The PDK used here is IHP SG13G2 with a modified .lib file: the timing, capacitance and power values were changed, while the .lef, .gds and wire RC files are unchanged. All results below are for the modified .lib, and differ from what the original PDK gives.

File: config.mk
export PLATFORM = ihp-sg13g2
export DESIGN_NAME = mem_stage_ctrl
export DESIGN_NICKNAME = d
export VERILOG_FILES = /design/src/rtl/lc3b_types.sv /design/src/rtl/mem_stage_ctrl_lane_steer.sv /design/src/rtl/mem_stage_ctrl.sv
export SDC_FILE = /design/constraint.sdc
export NUM_CORES = 1
export LEC_CHECK = 0
export BUFFER_PORTS_ARGS = -buffer_cell sg13g2_buf_2
export CORE_UTILIZATION = 50
export CTS_BUF_LIST = sg13g2_buf_8
export DETAILED_ROUTE_END_ITERATION = 6
export HOLD_SLACK_MARGIN = 0.08
export LIB_FILES = /design/modified/sg13g2_stdcell_typ_1p20V_25C.lib
export PLACE_DENSITY = 0.8
export SLEW_MARGIN = 20
export SYNTH_ARGS = -nofsm -noshare
export SYNTH_HDL_FRONTEND = slang
export SYNTH_SLANG_ARGS = --single-unit
File: constraint.sdc
create_clock -name clk -period 1.8 [get_ports clk]
set_input_delay 0.36 -clock clk [delete_from_list [all_inputs] [get_ports clk]]
set_output_delay 0.36 -clock clk [all_outputs]
set_load 0.005 [all_outputs]
File: src/rtl/lc3b_types.sv
// Shared LC-3b types: opcode enum, MEM-stage controller states, byte-enable codes
// and opcode classification helpers.
package lc3b_types;

  typedef logic [15:0] lc3b_word;

  typedef enum logic [3:0] {
    OP_BR   = 4'h0, OP_ADD = 4'h1, OP_LDB = 4'h2, OP_STB = 4'h3,
    OP_JSR  = 4'h4, OP_AND = 4'h5, OP_LDR = 4'h6, OP_STR = 4'h7,
    OP_RTI  = 4'h8, OP_NOT = 4'h9, OP_LDI = 4'hA, OP_STI = 4'hB,
    OP_JMP  = 4'hC, OP_SHF = 4'hD, OP_LEA = 4'hE, OP_TRAP = 4'hF
  } lc3b_opcode;

  typedef enum logic [1:0] {
    IDLE = 2'd0,
    PTR  = 2'd1,
    DATA = 2'd2,
    DONE = 2'd3
  } mem_ctrl_state_t;

  localparam logic [1:0] BE_WORD = 2'b11;
  localparam logic [1:0] BE_LO   = 2'b01;
  localparam logic [1:0] BE_HI   = 2'b10;

  function automatic logic is_load(lc3b_opcode op);
    return op inside {OP_LDB, OP_LDR, OP_LDI};
  endfunction

  function automatic logic is_store(lc3b_opcode op);
    return op inside {OP_STB, OP_STR, OP_STI};
  endfunction

  function automatic logic is_indirect(lc3b_opcode op);
    return op inside {OP_LDI, OP_STI};
  endfunction

  function automatic logic is_byte_op(lc3b_opcode op);
    return op inside {OP_LDB, OP_STB};
  endfunction

endpackage

File: src/rtl/mem_stage_ctrl_lane_steer.sv
// Byte-lane steering for the MEM stage: byte enables, store-data replication
// and load byte selection with zero extension.
module mem_lane_steer
  import lc3b_types::*;
(
  input  logic        byte_op,
  input  logic        lane_hi,
  input  logic [15:0] st_data,
  input  logic [15:0] rdata,
  output logic [1:0]  byte_en,
  output logic [15:0] wdata,
  output logic [15:0] load_val
);

  always_comb begin
    byte_en  = BE_WORD;
    wdata    = st_data;
    load_val = rdata;
    if (byte_op) begin
      // The store byte goes on both lanes; the enable picks which one lands.
      byte_en  = lane_hi ? BE_HI : BE_LO;
      wdata    = {st_data[7:0], st_data[7:0]};
      load_val = lane_hi ? {8'h00, rdata[15:8]} : {8'h00, rdata[7:0]};
    end
  end

endmodule

File: src/rtl/mem_stage_ctrl.sv
// LC-3b MEM-stage sequencer for LDB/LDR/LDI/STB/STR/STI with watchdog.
// Optional macro MEM_STAGE_CTRL_ALIGN_CHECK_EN aborts misaligned word accesses.
module mem_stage_ctrl
  import lc3b_types::*;
#(
  parameter int TIMEOUT = 256
) (
  input  logic        clk,
  input  logic        rst_n,
  input  logic        req_valid,
  output logic        req_ready,
  input  logic [3:0]  opcode,
  input  logic [15:0] eff_addr,
  input  logic [15:0] st_data,
  output logic        mem_read,
  output logic        mem_write,
  output logic [15:0] mem_address,
  output logic [15:0] mem_wdata,
  output logic [1:0]  mem_byte_en,
  input  logic        mem_resp,
  input  logic [15:0] mem_rdata,
  output logic [15:0] load_data,
  output logic        done,
  output logic        err,
  output logic        misalign,
  output logic [1:0]  dbg_state
);

`ifdef MEM_STAGE_CTRL_ALIGN_CHECK_EN
  localparam logic ALIGN_CHECK = 1'b1;
`else
  localparam logic ALIGN_CHECK = 1'b0;
`endif

  localparam int CW = (TIMEOUT > 2) ? $clog2(TIMEOUT) : 1;

  // Handshake: a request transfers on a rising edge where req_valid && req_ready;
  // req_ready is high only in IDLE, so at most one request is in flight.
  mem_ctrl_state_t state_q;
  lc3b_opcode      op_q, op_in;
  logic [15:0]     addr_q, data_q, ptr_q, load_q;
  logic [CW-1:0]   cnt_q;
  logic            err_q, mis_q, timeout_hit;
  logic [1:0]      steer_be;
  logic [15:0]     steer_wdata, steer_load;

  assign op_in       = lc3b_opcode'(opcode);
  assign timeout_hit = (TIMEOUT != 0) && (cnt_q == CW'(TIMEOUT - 1));

  mem_lane_steer u_steer (
    .byte_op  (is_byte_op(op_q)),
    .lane_hi  (addr_q[0]),
    .st_data  (data_q),
    .rdata    (mem_rdata),
    .byte_en  (steer_be),
    .wdata    (steer_wdata),
    .load_val (steer_load)
  );

  always_ff @(posedge clk) begin
    if (!rst_n) begin
      state_q <= IDLE;
      op_q    <= OP_BR;
      addr_q  <= '0;
      data_q  <= '0;
      ptr_q   <= '0;
      load_q  <= '0;
      cnt_q   <= '0;
      err_q   <= 1'b0;
      mis_q   <= 1'b0;
    end else begin
      case (state_q)
        IDLE: if (req_valid) begin
          op_q   <= op_in;
          addr_q <= eff_addr;
          data_q <= st_data;
          cnt_q  <= '0;
          if (!(is_load(op_in) || is_store(op_in))) begin
            state_q <= DONE;
          end else if (ALIGN_CHECK && !is_byte_op(op_in) && eff_addr[0]) begin
            state_q <= DONE;
            mis_q   <= 1'b1;
          end else begin
            state_q <= is_indirect(op_in) ? PTR : DATA;
          end
        end
        PTR: if (mem_resp) begin
          ptr_q <= mem_rdata;
          cnt_q <= '0;
          if (ALIGN_CHECK && mem_rdata[0]) begin
            state_q <= DONE;
            mis_q   <= 1'b1;
          end else begin
            state_q <= DATA;
          end
        end else if (timeout_hit) begin
          state_q <= DONE;
          err_q   <= 1'b1;
        end else begin
          cnt_q <= cnt_q + CW'(1);
        end
        DATA: if (mem_resp) begin
          state_q <= DONE;
          load_q  <= is_load(op_q) ? steer_load : '0;
        end else if (timeout_hit) begin
          state_q <= DONE;
          err_q   <= 1'b1;
        end else begin
          cnt_q <= cnt_q + CW'(1);
        end
        default: begin
          state_q <= IDLE;
          load_q  <= '0;
          err_q   <= 1'b0;
          mis_q   <= 1'b0;
        end
      endcase
    end
  end

  always_comb begin
    mem_read    = 1'b0;
    mem_write   = 1'b0;
    mem_address = '0;
    mem_byte_en = '0;
    mem_wdata   = '0;
    if (state_q == PTR) begin
      mem_read    = 1'b1;
      mem_address = {addr_q[15:1], 1'b0};
      mem_byte_en = BE_WORD;
    end else if (state_q == DATA) begin
      mem_read    = is_load(op_q);
      mem_write   = is_store(op_q);
      mem_byte_en = steer_be;
      mem_wdata   = is_store(op_q) ? steer_wdata : '0;
      if (is_indirect(op_q))     mem_address = {ptr_q[15:1], 1'b0};
      else if (is_byte_op(op_q)) mem_address = addr_q;
      else                       mem_address = {addr_q[15:1], 1'b0};
    end
  end

  assign req_ready = (state_q == IDLE);
  assign done      = (state_q == DONE);
  assign load_data = load_q;
  assign err       = err_q;
  assign misalign  = mis_q & ALIGN_CHECK;
  assign dbg_state = state_q;

endmodule

File: ihp-sg13g2_excerpts/config.mk
# From ihp-sg13g2/config.mk (excerpt)
# The design's config.mk overrides what is set with ?=.
export DONT_USE_CELLS += \
sg13g2_lgcp_1 \
sg13g2_sighold \
sg13g2_slgcp_1 \
sg13g2_dfrbp_2
export IO_PLACER_V ?= Metal2
export IO_PLACER_H ?= Metal3
export MIN_ROUTING_LAYER    ?= Metal2
export MAX_ROUTING_LAYER    ?= Metal5
File: ihp-sg13g2_excerpts/tech.lef
# From ihp-sg13g2/lef/sg13g2_tech.lef (excerpt)
LAYER Metal1
  TYPE ROUTING ;
  DIRECTION HORIZONTAL ;
  PITCH 0.42 ;
  WIDTH 0.16 ;
END Metal1
LAYER Metal2
  TYPE ROUTING ;
  DIRECTION VERTICAL ;
  PITCH 0.48 ;
  WIDTH 0.20 ;
END Metal2
LAYER Metal3
  TYPE ROUTING ;
  DIRECTION HORIZONTAL ;
  PITCH 0.42 ;
  WIDTH 0.20 ;
END Metal3
LAYER Metal4
  TYPE ROUTING ;
  DIRECTION VERTICAL ;
  PITCH 0.48 ;
  WIDTH 0.20 ;
END Metal4
LAYER Metal5
  TYPE ROUTING ;
  DIRECTION HORIZONTAL ;
  PITCH 0.42 ;
  WIDTH 0.20 ;
END Metal5
# From ihp-sg13g2/lef/sg13g2_stdcell.lef (excerpt)
SITE CoreSite
  CLASS CORE ;
  SIZE 0.48 BY 3.78 ;
END CoreSite
File: ihp-sg13g2_excerpts/setRC.tcl
# From ihp-sg13g2/setRC.tcl (excerpt)
# Resistance in kohm and capacitance in pF, per um of wire. Final timing uses extracted values instead.
set_layer_rc -layer Metal2 -resistance 2.53519E-03 -capacitance 1.69121E-04
set_layer_rc -layer Metal3 -resistance 1.54329E-03 -capacitance 1.82832E-04
set_layer_rc -layer Metal4 -resistance 6.31424E-04 -capacitance 1.66454E-04
set_layer_rc -layer Metal5 -resistance 6.84051E-04 -capacitance 8.57431E-05
set_wire_rc -signal -resistance 2.07259E-03 -capacitance 1.73072E-04
set_wire_rc -clock -resistance 2.48603E-03 -capacitance 1.44812E-04
File: ihp-sg13g2_excerpts/modified/cells.lib
/* Modified .lib (not the original IHP SG13G2 values) */
/* Excerpt of the modified library that the flow read. Cells: for some kinds of gate, the type with
   the most total area after synthesis of run 1. Some cells of the worst setup path after synthesis
   of run 1 are included. Some of that path's arcs have their delay table, with only the index
   points near the path's slews and loads. Of an arc's conditions, only those that set its delay on
   the path are kept. The other tables are samples, cut to their first index points. Other cells,
   attributes and tables are omitted. */
/* /design/modified/sg13g2_stdcell_typ_1p20V_25C.lib (modified) */
library (sg13g2_stdcell_typ_1p20V_25C) {
  delay_model : table_lookup;
  capacitive_load_unit (1,pf);
  leakage_power_unit : "1pW";
  time_unit : "1ns";
  voltage_unit : "1V";
  nom_voltage : 1.2;
  power_lut_template (POWER_7x7ds1) {
    variable_1 : input_transition_time;
    variable_2 : total_output_net_capacitance;
  }
  lu_table_template (TIMING_DELAY_7x7ds1) {
    variable_1 : input_net_transition;
    variable_2 : total_output_net_capacitance;
  }
  power_lut_template (passive_POWER_7x1ds1) {
    variable_1 : input_transition_time;
  }
  cell (sg13g2_a21oi_1) {
    area : 9.072;
    cell_leakage_power : 115.622;
    pin (Y) {
      direction : "output";
      function : "!((A1*A2)+B1)";
      max_capacitance : 0.3;
      internal_power () {
        related_pin : "B1";
        rise_power (POWER_7x7ds1) {
          index_1 ("0.0186, 0.0966, 0.174");
          index_2 ("0.001, 0.0234");
          values ( \
            "0.00227092, 0.00272402", \
            "0.00221073, 0.00247201", \
            "0.00236667, 0.00239449" \
          );
        }
      }
    }
    pin (A1) {
      direction : "input";
      capacitance : 0.00340573;
    }
    pin (A2) {
      direction : "input";
      capacitance : 0.00344592;
    }
    pin (B1) {
      direction : "input";
      capacitance : 0.00325247;
    }
  }
  cell (sg13g2_a22oi_1) {
    area : 10.8486;
    pin (Y) {
      direction : "output";
      function : "!((A1*A2)+(B1*B2))";
      max_capacitance : 0.3;
      timing () {
        related_pin : "B1";
        timing_sense : negative_unate;
        timing_type : combinational;
        when : "(A1 * !A2)";
        cell_fall (TIMING_DELAY_7x7ds1) {
          index_1 ("0.0186, 0.0966, 0.174");
          index_2 ("0.001, 0.0234, 0.039");
          values ( \
            "0.0593271, 0.20011, 0.296627", \
            "0.0982616, 0.25636, 0.354003", \
            "0.121932, 0.304048, 0.406247" \
          );
        }
      }
    }
    pin (A1) {
      direction : "input";
      capacitance : 0.00350708;
    }
    pin (A2) {
      direction : "input";
      capacitance : 0.00349813;
    }
    pin (B1) {
      direction : "input";
      capacitance : 0.00343279;
    }
    pin (B2) {
      direction : "input";
      capacitance : 0.00340739;
    }
  }
  cell (sg13g2_and2_1) {
    area : 9.072;
    cell_leakage_power : 228.433;
    pin (X) {
      direction : "output";
      function : "(A*B)";
      max_capacitance : 0.3;
      timing () {
        related_pin : "A";
        timing_sense : positive_unate;
        timing_type : combinational;
        cell_rise (TIMING_DELAY_7x7ds1) {
          index_1 ("0.0186, 0.0966, 0.174");
          index_2 ("0.001, 0.0234, 0.039");
          values ( \
            "0.0629826, 0.128328, 0.169846", \
            "0.0935628, 0.159833, 0.201278", \
            "0.11363, 0.180685, 0.222346" \
          );
        }
      }
    }
    pin (A) {
      direction : "input";
      capacitance : 0.00239001;
    }
    pin (B) {
      direction : "input";
      capacitance : 0.00238395;
    }
  }
  cell (sg13g2_buf_1) {
    area : 7.2576;
    cell_leakage_power : 183.126;
    pin (X) {
      direction : "output";
      function : "A";
      max_capacitance : 0.3;
    }
    pin (A) {
      direction : "input";
      capacitance : 0.00183335;
    }
  }
  cell (sg13g2_buf_16) {
    area : 45.36;
    pin (X) {
      direction : "output";
      function : "A";
      max_capacitance : 4.8;
      timing () {
        related_pin : "A";
        timing_sense : positive_unate;
        timing_type : combinational;
        cell_rise (TIMING_DELAY_7x7ds1) {
          index_1 ("0.0966, 0.174");
          index_2 ("0.001, 0.3744, 0.624");
          values ( \
            "0.142287, 0.25654, 0.323371", \
            "0.1794, 0.296716, 0.363251" \
          );
        }
      }
    }
    pin (A) {
      direction : "input";
      capacitance : 0.0138104;
    }
  }
  cell (sg13g2_dfrbpq_1) {
    area : 48.9888;
    cell_leakage_power : 842.351;
    pin (Q) {
      direction : "output";
      function : "IQ";
      max_capacitance : 0.3;
      timing () {
        related_pin : "CLK";
        timing_sense : non_unate;
        timing_type : rising_edge;
        cell_rise (TIMING_DELAY_7x7ds1) {
          index_1 ("0.0186, 0.0966");
          index_2 ("0.001, 0.0234, 0.039");
          values ( \
            "0.204769, 0.290238, 0.346982", \
            "0.253987, 0.34021, 0.397106" \
          );
        }
      }
    }
    pin (CLK) {
      direction : "input";
      capacitance : 0.00221574;
      internal_power () {
        rise_power (passive_POWER_7x1ds1) {
          index_1 ("0.0186, 0.0966, 0.174");
          values ( \
            "0.0124829, 0.0120464, 0.0120762" \
          );
        }
      }
    }
    pin (D) {
      direction : "input";
      capacitance : 0.0011357;
    }
    pin (RESET_B) {
      direction : "input";
      capacitance : 0.00406933;
    }
    ff (IQ,IQN) {
      clear : "RESET_B'";
      clocked_on : "CLK";
      next_state : "D";
    }
  }
  cell (sg13g2_inv_1) {
    area : 5.4432;
    cell_leakage_power : 69.3035;
    pin (Y) {
      direction : "output";
      function : "!(A)";
      max_capacitance : 0.3;
      timing () {
        related_pin : "A";
        timing_sense : negative_unate;
        timing_type : combinational;
        cell_rise (TIMING_DELAY_7x7ds1) {
          index_1 ("0.0186, 0.0966");
          index_2 ("0.001, 0.0234");
          values ( \
            "0.0306414, 0.126496", \
            "0.0593518, 0.189795" \
          );
        }
      }
    }
    pin (A) {
      direction : "input";
      capacitance : 0.00289612;
    }
  }
  cell (sg13g2_mux2_1) {
    area : 18.144;
    cell_leakage_power : 229.095;
    pin (X) {
      direction : "output";
      function : "(!S*A0)+(S*A1)";
      max_capacitance : 0.3;
      timing () {
        related_pin : "A0";
        timing_sense : positive_unate;
        timing_type : combinational;
        cell_rise (TIMING_DELAY_7x7ds1) {
          index_1 ("0.0186, 0.0966");
          index_2 ("0.001, 0.0234");
          values ( \
            "0.0793178, 0.150218", \
            "0.114972, 0.186207" \
          );
        }
      }
    }
    pin (A0) {
      direction : "input";
      capacitance : 0.00291958;
    }
    pin (A1) {
      direction : "input";
      capacitance : 0.00302884;
    }
    pin (S) {
      direction : "input";
      capacitance : 0.00530283;
    }
  }
  cell (sg13g2_nand2_1) {
    area : 7.2576;
    cell_leakage_power : 91.8075;
    pin (Y) {
      direction : "output";
      function : "!(A*B)";
      max_capacitance : 0.3;
      internal_power () {
        related_pin : "B";
        rise_power (POWER_7x7ds1) {
          index_1 ("0.0186, 0.0966");
          index_2 ("0.001, 0.0234");
          values ( \
            "0.00191815, 0.00206323", \
            "0.00176814, 0.00192937" \
          );
        }
      }
    }
    pin (A) {
      direction : "input";
      capacitance : 0.00251076;
    }
    pin (B) {
      direction : "input";
      capacitance : 0.00259096;
    }
  }
  cell (sg13g2_nand2b_2) {
    area : 14.5152;
    pin (Y) {
      direction : "output";
      function : "!(!A_N*B)";
      max_capacitance : 0.6;
      timing () {
        related_pin : "B";
        timing_sense : negative_unate;
        timing_type : combinational;
        cell_fall (TIMING_DELAY_7x7ds1) {
          index_1 ("0.0186, 0.0966, 0.174");
          index_2 ("0.001, 0.0468, 0.078");
          values ( \
            "0.031621, 0.14846, 0.225191", \
            "0.0558307, 0.195932, 0.273529", \
            "0.0692799, 0.237193, 0.319515" \
          );
        }
      }
    }
    pin (A_N) {
      direction : "input";
      capacitance : 0.00191372;
    }
    pin (B) {
      direction : "input";
      capacitance : 0.00488562;
    }
  }
  cell (sg13g2_nor2_1) {
    area : 7.2576;
    cell_leakage_power : 143.458;
    pin (Y) {
      direction : "output";
      function : "!(A+B)";
      max_capacitance : 0.3;
      timing () {
        related_pin : "A";
        timing_sense : negative_unate;
        timing_type : combinational;
        cell_rise (TIMING_DELAY_7x7ds1) {
          index_1 ("0.0186, 0.0966");
          index_2 ("0.001, 0.0234");
          values ( \
            "0.0683751, 0.281855", \
            "0.106945, 0.332585" \
          );
        }
      }
    }
    pin (A) {
      direction : "input";
      capacitance : 0.00334475;
    }
    pin (B) {
      direction : "input";
      capacitance : 0.00321097;
    }
  }
  cell (sg13g2_o21ai_1) {
    area : 9.072;
    cell_leakage_power : 115.242;
    pin (Y) {
      direction : "output";
      function : "!((A1+A2)*B1)";
      max_capacitance : 0.3;
      timing () {
        related_pin : "A1";
        timing_sense : negative_unate;
        timing_type : combinational;
        cell_rise (TIMING_DELAY_7x7ds1) {
          index_1 ("0.0186, 0.0966, 0.174");
          index_2 ("0.001, 0.0234");
          values ( \
            "0.0655047, 0.219154", \
            "0.0934413, 0.250911", \
            "0.111606, 0.27809" \
          );
        }
      }
    }
    pin (A1) {
      direction : "input";
      capacitance : 0.00374242;
    }
    pin (A2) {
      direction : "input";
      capacitance : 0.00370807;
    }
    pin (B1) {
      direction : "input";
      capacitance : 0.00356269;
    }
  }
  cell (sg13g2_or2_1) {
    area : 9.072;
    cell_leakage_power : 118.342;
    pin (X) {
      direction : "output";
      function : "(A+B)";
      max_capacitance : 0.3;
      timing () {
        related_pin : "A";
        timing_sense : positive_unate;
        timing_type : combinational;
        cell_rise (TIMING_DELAY_7x7ds1) {
          index_1 ("0.0186, 0.0966");
          index_2 ("0.001, 0.0234");
          values ( \
            "0.0670764, 0.145586", \
            "0.111301, 0.190433" \
          );
        }
      }
    }
    pin (A) {
      direction : "input";
      capacitance : 0.00239469;
    }
    pin (B) {
      direction : "input";
      capacitance : 0.00222821;
    }
  }
  cell (sg13g2_tiehi) {
    area : 7.2576;
    cell_leakage_power : 56.9048;
    pin (L_HI) {
      direction : "output";
      function : "1";
    }
  }
}
(results with the modified .lib)
Cells and area after synthesis of run 1, for the excerpt's cell types
Instances and area: dfrbpq_1 (number 78, area 3821.1 um2); a21oi_1 (number 70, area 635.0 um2); nand2_1 (number 84, area 609.6 um2); buf_1 (number 29, area 210.5 um2); o21ai_1 (number 22, area 199.6 um2); a22oi_1 (number 16, area 173.6 um2); and2_1 (number 19, area 172.4 um2); inv_1 (number 29, area 157.9 um2); mux2_1 (number 8, area 145.2 um2); nor2_1 (number 9, area 65.3 um2); buf_16 (number 1, area 45.4 um2); nand2b_2 (number 1, area 14.5 um2); or2_1 (number 1, area 9.1 um2); tiehi (number 1, area 7.3 um2); other types (16) (number 110, area 1095.9 um2); total (number 478, area 7362.2 um2).

Worst setup path after synthesis of run 1, arc by arc
No wires, ideal clock.

Path kind: reg-to-output. Clock arrival at the launching flip-flop: 0.0000 ns.

Arcs: dfrbpq_1 (pins CLK->Q, edge in and out rise->rise, input slew 0.0000 ns, fanout 4, load 0.0280 pF, arc delay 0.2950 ns, arrival at the output 0.2950 ns); buf_16 (pins A->X, edge in and out rise->rise, input slew 0.1591 ns, fanout 10, load 0.0336 pF, arc delay 0.1824 ns, arrival at the output 0.4774 ns); nand2b_2 (pins B->Y, edge in and out rise->fall, input slew 0.0441 ns, fanout 1, load 0.0068 pF, arc delay 0.0554 ns, arrival at the output 0.5328 ns); buf_8 (pins A->X, edge in and out fall->fall, input slew 0.0435 ns, fanout 7, load 0.0303 pF, arc delay 0.1296 ns, arrival at the output 0.6624 ns); nor2_1 (pins A->Y, edge in and out fall->rise, input slew 0.0420 ns, fanout 6, load 0.0201 pF, arc delay 0.2651 ns, arrival at the output 0.9275 ns); buf_2 (pins A->X, edge in and out rise->rise, input slew 0.3020 ns, fanout 10, load 0.0359 pF, arc delay 0.3110 ns, arrival at the output 1.2385 ns); a22oi_1 (pins B1->Y, edge in and out rise->fall, input slew 0.1347 ns, fanout 1, load 0.0028 pF, arc delay 0.1239 ns, arrival at the output 1.3624 ns); inv_1 (pins A->Y, edge in and out fall->rise, input slew 0.0863 ns, fanout 1, load 0.0050 pF, arc delay 0.0780 ns, arrival at the output 1.4405 ns).

Arrival: 1.4405 ns. Required time: 1.4400 ns. Setup slack: -0.0005 ns.

(results with the modified .lib)
==> flow_summary_export.csv, run 1 <==
group,metric,value,unit
outcome,run_status,"complete, but fails checks",
outcome,failed_checks,"max-fanout violations, negative setup slack",
pwr,power.density,448,nW/um2
yosys,synth-main-ff-cell,"sg13g2_dfrbpq_1",
route,post_detailed_route_drc_marker_count,0,
worst_setup_path,timing_worst_setup_path_type,"flop to output pin",
yosys,ys_types,30,
grt,grt.metal4_usage,0.0187,%
grt,grt_remaining_overflow,0,
die,floorplan.initialDensity,51.9,%
yosys,yosys_warnings,1,
worst_setup_path,standard_cell_with_the_maximum_stage_delay_on_the_critical_path,"sg13g2_a21o_2",
pwr,share_clk_of_total_power,25.4,%
placement,routabilityCongestion,0.527,
sta,max_freq,482,MHz
die,floorplan.io_pins,114,
route,drt_pass1_iterations,4,
pwr,power_frac_seq,63.3,%
die,dieArea,24400,um2
final_layout,antennaDiodeCount,0,
yosys,avgSynthCellArea,15.4,um2
worst_setup_path,path_common_cell,"sg13g2_buf_2",
sta,setup_viol,32,
worst_setup_path,crit_path_max_incr_delay,0.29,ns
clock_tree,cts-root-to-sink-buffers,2,
die,dieHeight,156,um
die,chipWidth,156,um
clock_tree,ctsHtreeMaxLevel,4,
pwr,netSwitchingFraction,16.0,%
route,detail_route.wirelength.metal2,9.48,mm
grt,use_metal3,14.4,%
sta,timing_hold_violations_final,0,
route,initialDrtViolationCount,257,
clock_tree,cts-buffers-inserted,17,
sta,worst-slew-pin-transition,0.314,ns
worst_hold_path,hp-start,"st_data[5]",
placement,port-buffer-count,112,
worst_setup_path,startpoint_type,"flop",
final_layout,commonest_cells_after_routing_fill_and_taps_aside,"sg13g2_buf_2 (126), sg13g2_nand2_1 (84), sg13g2_tiehi (78)",
placement,post-dp-hpwl,13.9,mm
sta,layout_setup_ws,-0.276,ns
sta,slew_violations,0,
die,floorplan.tapcells,0,
final_layout,syn_to_final_growth,34.5,%
sta,max_slew_margin,87.5,%
final_layout,final_layout_size_suffix_gt1_share,24.3,%
route,routed-via-count,4016,
grt,grt_first_pass_wirelength,26.3,mm
route,avgRoutedWirePerCell,23.7,um
sta,fanout_violations,1,
placement,numPlacedInstances,708,
clock_tree,cts_tree,"done",
pwr,combinational_fraction_of_design_power,11.3,%
sta,setup-tns-final,-6.32,ns
worst_setup_path,crit_chain,"buf_2 > nor2b_2 > a21o_2 > buf_1 > a22oi_1 > inv_1 > buf_2",
worst_setup_path,critical_path_buf_inv_count,4,
clock_tree,clk_transition_reported_paths,0.05,ns
worst_hold_path,min_path_type,"input pin to flop",
route,metal3RoutedLength,7.45,mm
grt,top_usage_layer,"Metal2",
worst_setup_path,worst_r2r_endpoint,"ptr_q[11]$_SDFFE_PN0P_",
pwr,p_int,3.72,mW
placement,dpl_cell_area,9190,um2
final_layout,nNetsFinal,790,
sta,timing.final.crit_share,115,%
worst_setup_path,timing.rr.start,"dbg_state[0]$_SDFFE_PN0P_",
worst_setup_path,r2r_cell_count,6,
final_layout,layout.cells.most_common,"sg13g2_buf_2",
yosys,yosys_register_bits,78,
route,drt.antenna.violating_nets,0,
worst_setup_path,timing.critical_path.arrival,1.72,ns
clock_tree,postCtsHoldBufs,0,
grt,grt_max_degree,17,
worst_setup_path,worst_ep_required_time,1.44,ns
worst_setup_path,critical_path.endpoint,"mem_address[1]",
die,row_count,31,
final_layout,finalInstanceArea,9900,um2
job,drv.max_cap_violation_count,0,
yosys,synth_seq_area_share,51.9,%
grt,number_of_antenna_violations_at_the_first_check_in_global_routing,0,
grt,grt_pass1_vias,4041,
worst_setup_path,setup.worst_path.start,"dbg_state[1]$_SDFFE_PN0P_",
grt,globalRoutemetal2Util,24.7,%
pwr,p_sw,0.711,mW
clock_tree,insertion_delay,0.34,ns
clock_tree,cts_sinks,78,
sta,fin_skew,0.00467,ns
worst_setup_path,cpLargestDelayFamily,"buffers and inverters",
pwr,p_leak,383,nW
grt,grt_use_total,9.49,%
die,core_area,14200,um2
route,route.final.wire_length,17.4,mm
worst_setup_path,category_of_the_worst_setup_path_capture_point,"output pin",
pwr,irDropWorstVdd,0.00974,V
worst_setup_path,regToRegSetupSlack,0.14,ns
pwr,power.total,4.43,mW
yosys,post_synth_inst_count,478,
yosys,netlist_area_before_placement,7360,um2
final_layout,filler_cell_count,704,
clock_tree,cts_root_buf,"sg13g2_buf_8",
route,metal4_wirelength,462,um
worst_setup_path,critical_path_cell_count,7,
sta,rsz0062_at_grt,"yes",
worst_setup_path,critical_path_peak_fanout,6,
route,detail_route.vias_per_cell,5.47,
sta,period_minus_slack,2.08,ns
final_layout,final-instance-count-excl-fill,734,
-- how the worst min path moves through the flow --
stage | end | cells after the start
final | data_q[5]$_SDFFE_PN0P_ | 3
after global routing | data_q[13]$_SDFFE_PN0P_ | 3
after CTS | data_q[5]$_SDFFE_PN0P_ | 3
after detailed placement | load_data[8]$_SDFFE_PN0P_ | 2
after global placement | load_data[15]$_SDFFE_PN0P_ | 2
after floorplan | load_data[10]$_SDFFE_PN0P_ | 2
-- logic make-up (layout without fill, tap and decap cells) --
logic type	Yosys count	in the layout	synth area share (%)
buf+inv	65	244	6.56
flops	78	78	51.9
mux	8	8	1.97
compound gates	121	121	16.0
other cells	2	79	0.197
simple gates	204	204	23.4
-- power by group through the flow --
stage	Combinational (mW)	Sequential, mW	Clock, mW
final	0.499	2.81	1.13
after global routing	0.554	2.81	1.22
after CTS	0.471	2.81	1.14
after detailed placement	0.444	2.84	0
after global placement	0.428	2.84	0
after floorplan	0.272	2.83	0
-- per-layer routing --
layer,part of all wire (%),up-vias
Metal1,-,2123
Metal4,2.7,6
Metal5,0.16,-
Metal3,43,99
Metal2,54,1788
-- final cells by class --
type	count	area [um2]	area share [%]
flip-flops and latches	78	3830	38.7
multi-input cells	333	3110	31.4
repair buffers	196	1810	18.3
tie cells	79	573	5.79
clock buffers	17	401	4.05
inverters	29	160	1.61
clock inverters	2	10.9	0.110
-- synth_stat cells (4+ instances only) --
cell type | count | share of area, %
sg13g2_nand2_1 | 84 | 8.3
sg13g2_dfrbpq_1 | 78 | 52
sg13g2_a21oi_1 | 70 | 8.6
sg13g2_nand3_1 | 60 | 7.4
sg13g2_buf_1 | 29 | 2.9
sg13g2_inv_1 | 29 | 2.1
sg13g2_o21ai_1 | 22 | 2.7
sg13g2_and2_1 | 19 | 2.3
sg13g2_a22oi_1 | 16 | 2.4
sg13g2_a21o_1 | 11 | 1.9
sg13g2_nand2b_1 | 9 | 1.1
sg13g2_nor2_1 | 9 | 0.89
sg13g2_mux2_1 | 8 | 2.0
sg13g2_nor3_1 | 7 | 0.86
sg13g2_buf_2 | 5 | 0.62
sg13g2_nor2b_1 | 5 | 0.62
sg13g2_nand4_1 | 4 | 0.59
-- tightest hold or removal path, cell delays in order --
cell,delay [ns]
sg13g2_buf_2,0.08
sg13g2_nand3_1,0.04
sg13g2_a21oi_1,0.07
-- flip-flops by register name, summed over array words and instances, names as in the netlist --
name	flops
err	1
addr_q	16
dbg_state	2
ptr_q	15
op_q	4
cnt_q	8
data_q	16
load_data	16
-- per-stage QoR --
step	worst slack, ns	hold slack (ns)	util, %
CTS	-0.290	0.261	68.8
detailed placement	-0.0502	0.349	64.8
global placement	0.0366	0.342	64.8
global route	-0.401	0.255	69.9
floorplan	0.0473	0.341	-
finish	-0.276	0.279	69.9
-- timing repair --
action | in CTS | in global routing
resized for setup | 22 | 27
endpoints found under the setup margin | 35 | 61
setup buffers | 5 | 4
pin swaps | 17 | 6
hold endpoints to repair | 0 | 0
Power figures use the tool's default switching activity.
==> run 2, diff against run 1 <==
--- a/config.mk
+++ b/config.mk
@@ -11,8 +11,9 @@
 export DETAILED_ROUTE_END_ITERATION = 6
 export HOLD_SLACK_MARGIN = 0.08
 export LIB_FILES = /design/modified/sg13g2_stdcell_typ_1p20V_25C.lib
-export PLACE_DENSITY = 0.8
+export PLACE_DENSITY = 0.79
 export SLEW_MARGIN = 20
 export SYNTH_ARGS = -nofsm -noshare
 export SYNTH_HDL_FRONTEND = slang
+export SYNTH_HIERARCHICAL = 1
 export SYNTH_SLANG_ARGS = --single-unit
(results with the modified .lib)
==> run 2 against run 1 <==
Net effect: sequential share of layout area is 0.75 points lower; die area is 4.0% higher; largest cell class unchanged; total power is 2.6% higher; the run still ends with max-fanout violations, negative setup slack unresolved.
==> flow_summary_export.csv, run 2 <==
group,metric,value,unit
outcome,run_status,"complete, but fails checks",
outcome,failed_checks,"max-fanout violations, negative setup slack",
worst_setup_path,timing_worst_setup_path_type,"flop to output pin",
sta,worst-slew-pin-transition,0.430,ns
clock_tree,ctsHtreeMaxLevel,4,
yosys,synth_top_area_cell,"sg13g2_dfrbpq_1",
pwr,share_clk_of_total_power,24.7,%
sta,setup_viol,36,
route,initialDrtViolationCount,301,
route,detail_route.vias_per_cell,5.48,
sta,rsz0062_at_grt,"yes",
route,drt.antenna.violating_nets,0,
final_layout,antennaDiodeCount,0,
worst_setup_path,r2r_cell_count,8,
yosys,synth_xor_xnor_area_share,0.188,%
clock_tree,cts_sinks,78,
worst_setup_path,startpoint_type,"flop",
yosys,yosys_register_bits,78,
die,floorplan.io_pins,114,
yosys,multiplexer_share_of_the_synthesized_area,3.91,%
final_layout,final_layout_size_suffix_gt1_share,24.9,%
final_layout,nNetsFinal,800,
job,drv.max_cap_violation_count,0,
die,floorplan.tapcells,0,
placement,post-dp-hpwl,14.2,mm
pwr,power.total,4.55,mW
placement,port-buffer-count,112,
sta,hold-worst-slack,0.279,ns
worst_hold_path,min_path_type,"input pin to flop",
route,detail_route.wirelength.metal2,9.75,mm
sta,fanout_violations,1,
worst_setup_path,regToRegSetupSlack,0.06,ns
sta,slew_violations,0,
yosys,netlist_area_before_placement,7740,um2
yosys,yosys.cell_count.top_type,"sg13g2_dfrbpq_1",
clock_tree,cts_tree,"done",
die,dieHeight,159,um
sta,max_freq,489,MHz
grt,grt_first_pass_wirelength,28.0,mm
final_layout,commonest_cells_after_routing_fill_and_taps_aside,"sg13g2_buf_2 (127), sg13g2_tiehi (78), sg13g2_nand2_1 (76), sg13g2_dfrbpq_1 (76), sg13g2_a21oi_1 (56)",
die,core_area,15000,um2
sta,timing.final.crit_share,114,%
yosys,synth-main-ff-cell,"sg13g2_dfrbpq_1",
yosys,avgSynthCellArea,15.6,um2
yosys,share_of_synthesized_cell_area_in_and_or_nand_and_nor_gates,22.1,%
sta,layout_setup_ws,-0.247,ns
sta,fin_skew,0.00312,ns
yosys,yosys-top-cells-count,"sg13g2_dfrbpq_1 (78), sg13g2_nand2_1 (77), sg13g2_a21oi_1 (56), sg13g2_nand3_1 (54), sg13g2_inv_1 (42)",
yosys,post_synth_inst_count,497,
die,row_count,32,
worst_setup_path,worst_ep_required_time,1.44,ns
worst_setup_path,timing.critical_path.arrival,1.69,ns
worst_setup_path,worst_r2r_endpoint,"load_data[6]$_SDFFE_PN0P_",
clock_tree,cts-buffers-inserted,17,
route,metal3RoutedLength,7.16,mm
pwr,irDropWorstVdd,0.00596,V
die,dieArea,25400,um2
yosys,synth_comb_area_leader,"simple AND/OR/NAND/NOR gates",
die,chipWidth,159,um
grt,grt_remaining_overflow,0,
grt,grt_max_degree,17,
worst_setup_path,setup.worst_path.start,"op_q[3]$_SDFFE_PN0P_",
clock_tree,cts-root-to-sink-buffers,2,
worst_setup_path,critical_path_peak_fanout,5,
yosys,ys_types,35,
yosys,synth_top_cells_by_area,"sg13g2_dfrbpq_1 (49%), sg13g2_nand2_1 (7.2%), sg13g2_a21oi_1 (6.6%), sg13g2_nand3_1 (6.3%), sg13g2_o21ai_1 (3.4%)",
clock_tree,postCtsHoldBufs,0,
placement,routabilityCongestion,0.562,
clock_tree,clk_transition_reported_paths,0.05,ns
die,floorplan.initialDensity,51.7,%
route,routed-via-count,4076,
sta,max_slew_margin,82.9,%
pwr,p_sw,0.749,mW
worst_setup_path,timing.rr.start,"dbg_state[1]$_SDFFE_PN0P_",
route,route.final.wire_length,18.0,mm
route,drt_pass1_iterations,4,
pwr,power_frac_seq,61.9,%
pwr,combinational_fraction_of_design_power,13.4,%
route,avgRoutedWirePerCell,24.2,um
pwr,p_leak,426,nW
yosys,post_synth_top_area_share,49.4,%
grt,grt_pass1_vias,4107,
route,metal4_wirelength,1.09,mm
yosys,yosys_warnings,4,
clock_tree,insertion_delay,0.34,ns
pwr,netSwitchingFraction,16.5,%
worst_setup_path,category_of_the_worst_setup_path_capture_point,"output pin",
grt,number_of_antenna_violations_at_the_first_check_in_global_routing,0,
final_layout,syn_to_final_growth,30.3,%
worst_hold_path,hp-start,"st_data[2]",
yosys,synth_seq_area_share,49.4,%
sta,timing_hold_violations_final,0,
pwr,power.density,451,nW/um2
pwr,p_int,3.80,mW
yosys,area_fraction_in_compound_gates_after_synthesis,13.5,%
sta,period_minus_slack,2.05,ns
grt,grt_use_total,9.61,%
clock_tree,cts_root_buf,"sg13g2_buf_8",
route,post_detailed_route_drc_marker_count,0,
worst_setup_path,critical_path.endpoint,"mem_address[2]",
final_layout,layout.cells.most_common,"sg13g2_buf_2",
[run 2: cell count changes in the layout (fill, tap and decap cells not counted), sizes merged, moves of 6 or more]
| cell | delta |
|---|---|
| nand2b | -8 |
| nand2 | -7 |
| o21ai | +7 |
| mux2 | +8 |
| inv | +14 |
| a21oi | -15 |
| a21o | -7 |
| nand3 | -6 |
[run 2: logic make-up (layout without fill, tap and decap cells)]
kind of cell | count (synthesis) | in the layout
simple gates | 199 | 199
flops | 78 | 78
compound gates | 109 | 109
buf+inv | 92 | 262
other cells | 2 | 79
mux | 16 | 16
xor+xnor | 1 | 1
[run 2: stage by stage]
step	instance area [um2]	setup TNS, ns	utilization (%)	worst slack [ns]	instances
after global routing	10100	-11.24	67.3	-0.379	744
after global placement	9250	0	61.8	0.0233	708
final	10100	-7.30	67.3	-0.247	744
after detailed placement	9250	-0.0634	61.8	-0.0352	708
after floorplan	8300	0	-	0.147	574
after CTS	9920	-5.47	66.3	-0.229	736
[run 2: what timing repair did]
action / in CTS / in global routing
setup endpoints to repair: 45 / 91
pin swaps: 21 / 13
setup buffers: 9 / 8
gates resized for setup: 28 / 22
[run 2: power groups by stage]
| stage | combinational (mW) | clock (mW) | sequential, mW |
|---|---|---|---|
| 6_report | 0.610 | 1.12 | 2.81 |
| 5_1_grt | 0.675 | 1.21 | 2.82 |
| 4_1_cts | 0.562 | 1.14 | 2.81 |
| 3_5_place_dp | 0.506 | 0 | 2.85 |
| 3_3_place_gp | 0.493 | 0 | 2.85 |
| 2_1_floorplan | 0.364 | 0 | 2.84 |
[run 2: critical path: stages (launching register included)]
cell and delay [ns]:
sg13g2_dfrbpq_1 0.25, sg13g2_nand3b_1 0.19, sg13g2_a21o_2 0.35, sg13g2_buf_8 0.17
sg13g2_a22oi_1 0.13, sg13g2_inv_1 0.11, sg13g2_buf_2 0.15
[run 2: area by class of cell]
class | instances | area (um2)
multi-input cells | 325 | 3090
repair buffers | 200 | 1950
inverters | 43 | 238
fillers | 764 | 4890
tie cells | 79 | 573
flip-flops and latches | 78 | 3820
clock buffers | 17 | 401
clock inverters | 2 | 10.9
[run 2: metal layers]
layer / vias up / GRT usage [%] / share of wire (%)
Metal1: 2135 / - / -
Metal5: - / 0 / 0
Metal3: 138 / 13.6 / 40
Metal2: 1803 / 26.1 / 54
Metal4: 0 / 0.373 / 6.1
[run 2: worst min path at each step]
stage / end / cells past startpoint
after CTS: data_q[9]$_SDFFE_PN0P_ / 3
after floorplan: load_data[0]$_SDFFE_PN0P_ / 2
after global routing: data_q[10]$_SDFFE_PN0P_ / 3
after detailed placement: load_data[13]$_SDFFE_PN0P_ / 2
final: data_q[2]$_SDFFE_PN0P_ / 3
after global placement: load_data[6]$_SDFFE_PN0P_ / 2
==> run 3, diff against run 2 <==
--- a/config.mk
+++ b/config.mk
@@ -9,9 +9,12 @@
 export CORE_UTILIZATION = 50
 export CTS_BUF_LIST = sg13g2_buf_8
 export DETAILED_ROUTE_END_ITERATION = 6
+export GPL_ROUTABILITY_DRIVEN = 0
 export HOLD_SLACK_MARGIN = 0.08
 export LIB_FILES = /design/modified/sg13g2_stdcell_typ_1p20V_25C.lib
 export PLACE_DENSITY = 0.79
+export SETUP_SLACK_MARGIN = 0.5
+export SKIP_CTS_REPAIR_TIMING = 1
 export SLEW_MARGIN = 20
 export SYNTH_ARGS = -nofsm -noshare
 export SYNTH_HDL_FRONTEND = slang
(results with the modified .lib)
==> run 3 against run 2 <==
Net effect: the run still ends with max-fanout violations, negative setup slack unresolved; worst hold slack worse by 0.0081 ns; via count is 8.2% higher; fmax is 3.8% lower; clock-buffer cell count stayed put; design area is 12% higher; cell count is 4.2% higher; utilization is 8.0 points higher; total power is 8.6% higher; worst setup slack worse by 0.080 ns; wire length is 12% higher; non-clock buffer count is 21 higher; combinational power is 53% higher; critical path type unchanged; critical endpoint is now mem_address[1].
==> flow_summary_export.csv, run 3 (same netlist as run 2, synthesis figures left out) <==
group,metric,value,unit
outcome,run_status,"complete, but fails checks",
route,detail_route.vias_per_cell,5.69,
sta,fanout_violations,1,
clock_tree,cts-root-to-sink-buffers,2,
clock_tree,clk_transition_reported_paths,0.05,ns
pwr,power_frac_seq,57.2,%
worst_setup_path,crit_chain,"nand3b_1 > nor3_2 > buf_2 > buf_8 > a22oi_1 > inv_1 > buf_2",
route,initialDrtViolationCount,414,
pwr,power.density,438,nW/um2
worst_setup_path,cpLargestDelayFamily,"buffers and inverters",
die,chipWidth,159,um
worst_hold_path,worstHoldEndpoint,"addr_q[10]$_SDFFE_PN0P_",
outcome,failed_checks,"max-fanout violations, negative setup slack",
die,dieHeight,159,um
sta,period_minus_slack,2.13,ns
final_layout,final-instance-count-excl-fill,775,
job,drv.max_cap_violation_count,0,
placement,dpl_cell_area,9200,um2
sta,setup_viol,38,
worst_setup_path,path_common_cell,"sg13g2_buf_2",
worst_setup_path,timing_worst_setup_path_type,"flop to output pin",
die,floorplan.tapcells,0,
final_layout,antennaDiodeCount,0,
die,dieArea,25400,um2
route,drt_pass1_iterations,5,
grt,grt_remaining_overflow,0,
worst_setup_path,startpoint_type,"flop",
grt,grt_use_total,9.06,%
pwr,share_clk_of_total_power,23.9,%
worst_setup_path,critical_path_buf_inv_count,4,
placement,numPlacedInstances,698,
placement,preCtsSetupSlack,0.00445,ns
clock_tree,cts_root_buf,"sg13g2_buf_8",
placement,port-buffer-count,112,
worst_hold_path,min_path_cells,3,
final_layout,final_layout_size_suffix_gt1_share,35.7,%
route,drt.antenna.violating_nets,0,
die,core_area,15000,um2
worst_setup_path,regToRegSetupSlack,-0.01,ns
final_layout,layout.cells.most_common,"sg13g2_buf_2",
grt,grt_max_degree,17,
worst_setup_path,timing.critical_path.arrival,1.77,ns
pwr,p_int,4.06,mW
worst_setup_path,worst_ep_required_time,1.44,ns
worst_hold_path,hp-start,"eff_addr[10]",
pwr,p_leak,415,nW
pwr,power.total,4.94,mW
sta,rsz0062_at_grt,"yes",
clock_tree,cts_sinks,78,
worst_setup_path,worst_r2r_endpoint,"load_data[3]$_SDFFE_PN0P_",
pwr,p_sw,0.874,mW
grt,grt_first_pass_wirelength,26.4,mm
clock_tree,ctsHtreeMaxLevel,4,
sta,fin_skew,0.00604,ns
worst_setup_path,critical_path_peak_fanout,5,
final_layout,nNetsFinal,821,
pwr,netSwitchingFraction,17.7,%
sta,setup-tns-final,-8.35,ns
grt,number_of_antenna_violations_at_the_first_check_in_global_routing,0,
grt,grt_pass1_vias,4107,
route,routed-via-count,4410,
final_layout,finalInstanceArea,11300,um2
die,floorplan.io_pins,114,
clock_tree,insertion_delay,0.35,ns
final_layout,finish.utilization,75.3,%
route,post_detailed_route_drc_marker_count,0,
pwr,irDropWorstVdd,0.00663,V
die,row_count,32,
route,route.final.wire_length,20.2,mm
sta,worst-slew-pin-transition,0.441,ns
sta,timing.final.crit_share,118,%
pwr,combinational_fraction_of_design_power,18.9,%
clock_tree,cts-buffers-inserted,17,
sta,layout_setup_ws,-0.327,ns
placement,post-dp-hpwl,13.8,mm
worst_setup_path,timing.rr.start,"dbg_state[1]$_SDFFE_PN0P_",
route,avgRoutedWirePerCell,26.0,um
clock_tree,cts_tree,"done",
worst_hold_path,min_path_type,"input pin to flop",
worst_setup_path,standard_cell_with_the_maximum_stage_delay_on_the_critical_path,"sg13g2_nor3_2",
final_layout,syn_to_final_growth,45.8,%
worst_setup_path,category_of_the_worst_setup_path_capture_point,"output pin",
sta,hold-worst-slack,0.271,ns
sta,slew_violations,0,
sta,max_slew_margin,82.4,%
sta,max_freq,470,MHz
sta,timing_hold_violations_final,0,
final_layout,commonest_cells_after_routing_fill_and_taps_aside,"sg13g2_buf_2 (122), sg13g2_tiehi (78), sg13g2_dfrbpq_1 (73)",
worst_setup_path,crit_path_max_incr_delay,0.28,ns
die,floorplan.initialDensity,51.7,%
worst_setup_path,r2r_cell_count,7,
==> run 3: changes by cell type in the layout (fill, tap and decap cells not counted), moves of 5 or more <==
cell,before,now
sg13g2_inv_2,2,9
sg13g2_buf_2,127,122
sg13g2_a21oi_2,0,30
sg13g2_a21oi_1,56,26
sg13g2_nand2_1,76,52
sg13g2_buf_16,0,12
sg13g2_buf_8,32,47
sg13g2_nand2_2,2,26
==> run 3: power groups by stage <==
stage | sequential (mW) | clock (mW) | combinational, mW
after global routing | 2.83 | 1.27 | 0.996
after CTS | 2.82 | 1.19 | 0.492
after detailed placement | 2.86 | 0 | 0.489
final | 2.83 | 1.18 | 0.934
after global placement | 2.86 | 0 | 0.473
after floorplan | 2.84 | 0 | 0.399
==> run 3: per-layer routing <==
layer / global-route usage (%) / vias up / wire (um)
Metal5: 0 / - / 17
Metal4: 0.107 / 2 / 1120
Metal3: 12.5 / 187 / 7330
Metal2: 25.2 / 2028 / 11700
Metal1: - / 2193 / -
==> run 3: worst max-delay path by stage <==
stage | start | end | slack (ns) | cells past startpoint
after CTS | dbg_state[1]$_SDFFE_PN0P_ | mem_address[1] | -0.39 | 6
after global routing | op_q[1]$_SDFFE_PN0P_ | mem_address[6] | -0.44 | 7
after floorplan | dbg_state[1]$_SDFFE_PN0P_ | mem_address[10] | 0.27 | 6
final | op_q[1]$_SDFFE_PN0P_ | mem_address[1] | -0.33 | 7
after detailed placement | dbg_state[1]$_SDFFE_PN0P_ | mem_address[6] | 0.004 | 6
after global placement | op_q[2]$_SDFFE_PN0P_ | mem_address[9] | 0.07 | 6
==> run 3: area by class of cell <==
cell class                      count  area (um2)
Inverter                           43         274
Clock inverter                     12        65.3
Timing Repair Buffer              221        2770
Tie cell                           79         573
Clock buffer                       17         401
Fill cell                         605        3690
Sequential cell                    78        3830
Multi-Input combinational cell    325        3370
==> run 3: tightest hold or removal path, stage by stage <==
cell	delay, ns
sg13g2_buf_2	0.08
sg13g2_nand3_1	0.04
sg13g2_a21oi_1	0.08
